<file path="config.mk">
export PLATFORM = ihp-sg13g2
export DESIGN_NAME = apb_master
export DESIGN_NICKNAME = d
export VERILOG_FILES = /design/src/rtl/apb_pkg.sv /design/src/rtl/apb_master.sv
export SDC_FILE = /design/constraint.sdc
export NUM_CORES = 1
export LEC_CHECK = 0
export BUFFER_PORTS_ARGS = -buffer_cell sg13g2_buf_2
export CAP_MARGIN = 20
export CORE_MARGIN = 20
export CORE_UTILIZATION = 35
export DETAILED_ROUTE_END_ITERATION = 7
export GPL_TIMING_DRIVEN = 0
export MAX_ROUTING_LAYER = Metal4
export PLACE_DENSITY_LB_ADDON = 0.1
export RECOVER_POWER = 50
export SETUP_SLACK_MARGIN = 0.3
export SLEW_MARGIN = 10
export SYNTH_ARGS = -nofsm -noshare
export SYNTH_HDL_FRONTEND = slang
export SYNTH_SLANG_ARGS = --single-unit
</file>
<file path="constraint.sdc">
create_clock -name apb_clk_in -period 2.1 [get_ports apb_clk_in]
set_input_delay 0.21 -clock apb_clk_in [delete_from_list [all_inputs] [get_ports apb_clk_in]]
set_output_delay 0.21 -clock apb_clk_in [all_outputs]
set_load 0.02 [all_outputs]
</file>
<file path="src/rtl/apb_pkg.sv">
// APB requester shared definitions.
// State encoding, default sizing, response flag layout.
package apb_pkg;

  typedef enum logic [1:0] {
    IDLE   = 2'd0,
    SETUP  = 2'd1,
    ACCESS = 2'd2,
    RESP   = 2'd3
  } apb_state_t;

  localparam int APB_ADDR_WIDTH_DEF = 32;
  localparam int APB_DATA_WIDTH_DEF = 32;
  localparam int TIMEOUT_CYCLES_DEF = 16;

  localparam int WAIT_CNT_W = 5;

  localparam int RSP_ERR_BIT     = 0;
  localparam int RSP_TIMEOUT_BIT = 1;
  localparam int RSP_FLAGS_W     = 2;

endpackage

</file>
<file path="src/rtl/apb_master.sv">
// APB requester: one command in, one APB transfer, one response out.
// Every APB and response output comes straight from a flop.
module apb_master
  import apb_pkg::*;
#(
  parameter int APB_ADDR_WIDTH = APB_ADDR_WIDTH_DEF,
  parameter int APB_DATA_WIDTH = APB_DATA_WIDTH_DEF,
  parameter int TIMEOUT_CYCLES = TIMEOUT_CYCLES_DEF
) (
  input  logic                        apb_clk_in,
  input  logic                        apb_rstn_in,
  input  logic                        cmd_valid_in,
  output logic                        cmd_ready_out,
  input  logic [APB_ADDR_WIDTH-1:0]   cmd_addr_in,
  input  logic                        cmd_write_in,
  input  logic [APB_DATA_WIDTH-1:0]   cmd_wdata_in,
  input  logic [APB_DATA_WIDTH/8-1:0] cmd_strb_in,
  output logic                        rsp_valid_out,
  input  logic                        rsp_ready_in,
  output logic [APB_DATA_WIDTH-1:0]   rsp_rdata_out,
  output logic                        rsp_err_out,
  output logic                        rsp_timeout_out,
  output logic [APB_ADDR_WIDTH-1:0]   apb_addr_out,
  output logic                        apb_write_out,
  output logic [APB_DATA_WIDTH-1:0]   apb_wdata_out,
  output logic [APB_DATA_WIDTH/8-1:0] apb_strb_out,
  output logic                        apb_psel_out,
  output logic                        apb_penable_out,
  input  logic [APB_DATA_WIDTH-1:0]   apb_rdata_in,
  input  logic                        apb_ready_in,
  input  logic                        apb_slverr_in
);

  localparam int STRB_W = APB_DATA_WIDTH / 8;
  // Counter widens only if a timeout beyond 32 cycles is configured.
  localparam int WAIT_W =
    (TIMEOUT_CYCLES > (1 << WAIT_CNT_W)) ? 8 : WAIT_CNT_W;
  localparam logic [WAIT_W-1:0] WAIT_LAST =
    WAIT_W'(TIMEOUT_CYCLES - 1);

  apb_state_t                state, state_nx;
  logic [WAIT_W-1:0]         wait_cnt, wait_nx;
  logic [RSP_FLAGS_W-1:0]    flags, flags_nx;
  logic                      cmd_ready_nx;
  logic                      rsp_valid_nx;
  logic [APB_DATA_WIDTH-1:0] rdata_nx;
  logic [APB_ADDR_WIDTH-1:0] addr_nx;
  logic                      write_nx;
  logic [APB_DATA_WIDTH-1:0] wdata_nx;
  logic [STRB_W-1:0]         strb_nx;
  logic                      psel_nx;
  logic                      penable_nx;

  assign rsp_err_out     = flags[RSP_ERR_BIT];
  assign rsp_timeout_out = flags[RSP_TIMEOUT_BIT];

  // Next state and next value of every registered output.
  always_comb begin
    state_nx     = state;
    wait_nx      = wait_cnt;
    flags_nx     = flags;
    cmd_ready_nx = 1'b0;
    rsp_valid_nx = rsp_valid_out;
    rdata_nx     = rsp_rdata_out;
    addr_nx      = apb_addr_out;
    write_nx     = apb_write_out;
    wdata_nx     = apb_wdata_out;
    strb_nx      = apb_strb_out;
    psel_nx      = 1'b0;
    penable_nx   = 1'b0;
    unique case (state)
      IDLE: begin
        if (cmd_valid_in && cmd_ready_out) begin
          state_nx = SETUP;
          psel_nx  = 1'b1;
          wait_nx  = '0;
          addr_nx  = cmd_addr_in;
          write_nx = cmd_write_in;
          wdata_nx = cmd_write_in ? cmd_wdata_in : '0;
          strb_nx  = cmd_write_in ? cmd_strb_in : '0;
        end else begin
          cmd_ready_nx = 1'b1;
        end
      end
      SETUP: begin
        state_nx   = ACCESS;
        psel_nx    = 1'b1;
        penable_nx = 1'b1;
      end
      ACCESS: begin
        if (apb_ready_in) begin
          state_nx = RESP;
          rsp_valid_nx = 1'b1;
          rdata_nx = apb_write_out ? '0 : apb_rdata_in;
          flags_nx = '0;
          flags_nx[RSP_ERR_BIT] = apb_slverr_in;
        end else if (wait_cnt == WAIT_LAST) begin
          state_nx = RESP;
          rsp_valid_nx = 1'b1;
          rdata_nx = '0;
          flags_nx = '0;
          flags_nx[RSP_ERR_BIT] = 1'b1;
          flags_nx[RSP_TIMEOUT_BIT] = 1'b1;
        end else begin
          wait_nx    = wait_cnt + 1'b1;
          psel_nx    = 1'b1;
          penable_nx = 1'b1;
        end
      end
      RESP: begin
        if (rsp_ready_in) begin
          state_nx     = IDLE;
          rsp_valid_nx = 1'b0;
          cmd_ready_nx = 1'b1;
        end
      end
      default: state_nx = IDLE;
    endcase
  end

  // State and output registers; reset abandons any transfer.
  always_ff @(posedge apb_clk_in) begin
    if (!apb_rstn_in) begin
      state           <= IDLE;
      wait_cnt        <= '0;
      flags           <= '0;
      cmd_ready_out   <= 1'b0;
      rsp_valid_out   <= 1'b0;
      rsp_rdata_out   <= '0;
      apb_addr_out    <= '0;
      apb_write_out   <= 1'b0;
      apb_wdata_out   <= '0;
      apb_strb_out    <= '0;
      apb_psel_out    <= 1'b0;
      apb_penable_out <= 1'b0;
    end else begin
      state           <= state_nx;
      wait_cnt        <= wait_nx;
      flags           <= flags_nx;
      cmd_ready_out   <= cmd_ready_nx;
      rsp_valid_out   <= rsp_valid_nx;
      rsp_rdata_out   <= rdata_nx;
      apb_addr_out    <= addr_nx;
      apb_write_out   <= write_nx;
      apb_wdata_out   <= wdata_nx;
      apb_strb_out    <= strb_nx;
      apb_psel_out    <= psel_nx;
      apb_penable_out <= penable_nx;
    end
  end

endmodule

</file>
==> results by group <==
Run status
  • Status: complete, but fails checks
  • Failing checks: max-fanout violations

Setup path
  • Reg2reg end: apb_addr_out[31]
  • Maximum fanout along the worst path: 8
  • CP required: 2330 ps
  • Reg2Reg Setup Slack: approximately 680 ps
  • Worst Setup End Kind: register
  • Worst path arrival time: between 1500 and 2000 ps
  • RR Startpoint: state[1]
  • Worst setup SP type: register
  • Worst reg-to-reg path cell count: 8
  • Crit path kind: reg -> reg

Pwr
  • Net switching fraction of the power: between 10% and 20%
  • Leakage: 0.816 uW
  • P_int: 5550 uW
  • Clock power frac: 47.0%
  • Largest vdd supply drop: 0.0207 V
  • PwrDens: 469 mW/mm^2
  • Gate power share: 7.2%
  • Net Switching: 1170 uW
  • Sequential power share: 45.8%

Synthesis
  • Sequential share of the synthesized area: between 60% and 70%
  • Post-synth cell types: 29
  • Synthesized area: 0.00929 sq mm
  • Mean post-synth cell area: 18.1 sq um
  • Seq cells post-synth: 114
  • Synth warn: 1
  • Synth Instances: 512

Detailed routing
  • Starting DRC count in detailed routing: 138
  • Drt wl/cell: 24.9 um
  • Via density: 4.84
  • DRC: 0
  • Post-DRT Antenna Nets: 0
  • DRT Pass-1 Iters: 4
  • Routed vias: 4713
  • Routed WL: 24200 um

GRT
  • Vias in the first global route: 5164
  • First-pass GRT wire length: 36900 um
  • Initial antenna violation count: 0
  • Total grt overflow: 0
  • Largest net degree at the start of global routing: 17
  • Total track usage: 11.1%

Hold path
  • Worst hold path depth: 3
  • Hold Path Sink: apb_addr_out[25]
  • Beginning of the worst hold path: cmd_addr_in[25]
  • Min-delay worst type: in -> reg

CTS
  • Worst skew pair latency: 370 ps
  • CTS clk-pin slew, worst paths: 20 ps
  • Postcts setup bufs: 0
  • Clock root buffer master: buf_8
  • CTS tree: built
  • Longest Clk Path Bufs: 3
  • Sink Count: approximately 110
  • Number of H-tree levels: 5
  • TritonCTS buffer count: between 40 and 50

Die
  • Chip Height: 203 um
  • Die W: 203 um
  • Tapcell count: 0
  • IO Count: 214
  • Core area: 0.0258 sq mm
  • # rows: 42
  • Starting Density: 36.0%
  • Die footprint: 0.0412 sq mm

STA
  • Setup TNS: 0 ps
  • Slew @ Worst Pin: 300 ps
  • Slew Limit Headroom: between 80 and 90%
  • Setup violations, final: 0
  • Fin Hold WS: between 15 and 20 ps
  • Max-slew violation count: 0
  • Fmax: 703 MHz
  • Max-fanout violation count: 1
  • Fin. Hold Viols: 0
  • Tmin final: between 1000 and 1500 ps
  • Tcrit/Tclk final: 67.8%
  • RSZ-0062 raised after global routing: false
  • Clk_skew: about 5.4 ps

Cells and area
  • Final nets: 1069
  • Commonest non-fill, non-tap cell in the layout: buf_1
  • Layout cell share with drive strength beyond 1: 22.0%
  • Final instance area: 0.0143 sq mm
  • FF+latch area: about 0.0056 sq mm
  • Util after Layout: between 50% and 60%
  • Most frequent cells in the layout: buf_1 (151), dfrbpq_1 (114), tiehi (114), buf_2 (112), nand2_1 (110)
  • Layout area overhead: 54.0%
  • N_diodes: 0
  • Multi-input gate area: 0.00286 sq mm
  • Non-filler instance count after layout: 974
  • Fill cells: 1471

Placement
  • IO buf count: 212
  • GP Congestion: 0.733
  • Placed cells: 871
  • Post-DP HPWL: 19300 um
  • Placed cell areas: 0.0123 sq mm

Flow run
  • Max-cap check violation count: 0
==> cells in the mapped netlist <==
library cell	instances	area share, %
nand2_2	30	3.5
buf_2	7	0.68
nor2_1	5	0.39
nor2b_2	1	0.14
o21ai_1	39	3.8
a221oi_1	1	0.16
buf_1	10	0.78
nand2_1	110	8.6
nor2_2	1	0.12
buf_16	4	2.0
and3_1	2	0.27
and4_1	2	0.31
nand3_1	44	4.3
tiehi	1	0.078
nor3_2	2	0.35
and2_1	3	0.29
nand4_1	1	0.12
buf_8	11	2.8
or4_2	1	0.18
mux2_1	1	0.20
nand3b_1	2	0.27
buf_4	4	0.62
inv_1	36	2.1
nor2b_1	2	0.20
or2_1	1	0.098
nand2b_1	2	0.20
dfrbpq_1	114	60
a21oi_1	74	7.2
nand2b_2	1	0.16
==> stage by stage <==
step           setup slack (ps)  total power [uW]
2_1_floorplan              1180              3340
3_3_place_gp                922              3520
3_5_place_dp                579              3560
4_1_cts                     610              6780
5_1_grt                     464              6950
6_report                    677              6720
==> critical path, stage by stage, from the launching register on <==
cell and delay [ps]:
dfrbpq_1 250, nor2_2 100, nand2b_1 80, buf_2 100
buf_1 220, buf_2 170, buf_1 190, nand2_1 90
a21oi_1 80
==> worst max-delay path by stage <==
stage | start | to | slack (ps) | cells past startpoint
after floorplan | state[0] | rsp_rdata_out[10] | 1180 | 5
after global placement | cmd_valid_in | wait_cnt[4] | 920 | 6
after detailed placement | cmd_valid_in | apb_addr_out[31] | 580 | 9
after CTS | state[1] | apb_addr_out[31] | 610 | 8
after global routing | state[1] | apb_addr_out[30] | 460 | 8
final | state[1] | apb_addr_out[31] | 680 | 8
==> registers in the layout, indices dropped and copies added, names as in the netlist <==
register,count
apb_addr_out,32
apb_penable_out,1
apb_psel_out,1
apb_strb_out,4
apb_wdata_out,32
apb_write_out,1
cmd_ready_out,1
flags,2
rsp_rdata_out,32
rsp_valid_out,1
state,2
wait_cnt,5
==> what timing repair did <==
item / in CTS / in global routing
hold buffers: 38 / 2
gates resized for setup: 0 / 0
hold endpoints to repair: 38 / 2
==> routing by layer <==
metal | wire length [um] | GRT usage, % | vias up
Metal1 | - | - | 2579
Metal2 | 13700 | 20.6 | 2086
Metal3 | 10300 | 12.2 | 48
Metal4 | 242 | 0 | 0
Metal5 | 0 | - | -
==> power groups by stage <==
stage	Combinational, uW	Sequential, uW	Clock (uW)
after floorplan	202	3140	0
after global placement	425	3100	0
after detailed placement	452	3100	0
after CTS	498	3080	3200
after global routing	529	3080	3330
final	481	3080	3160
==> area by class of cell <==
type                            instances  share of cell area (%)
Sequential cell                       114                    39.0
Multi-Input combinational cell        325                    20.0
Timing Repair Buffer                  286                    18.4
Clock buffer                           49                    10.5
Tie cell                              114                    5.78
Buffer                                 36                    4.44
Inverter                               36                    1.37
Clock inverter                         14                   0.533
==> cell families after synthesis <==
| family | after synthesis | synth area share (%) |
|---|---|---|
| AO/OA/AOI/OAI | 114 | 11.2 |
| AND/OR/NAND/NOR | 210 | 19.5 |
| buffers and inverters | 72 | 8.94 |
| other | 1 | 0.0781 |
| flip-flops | 114 | 60.1 |
| multiplexers | 1 | 0.195 |
No activity file was read; power rests on OpenSTA's default activity.
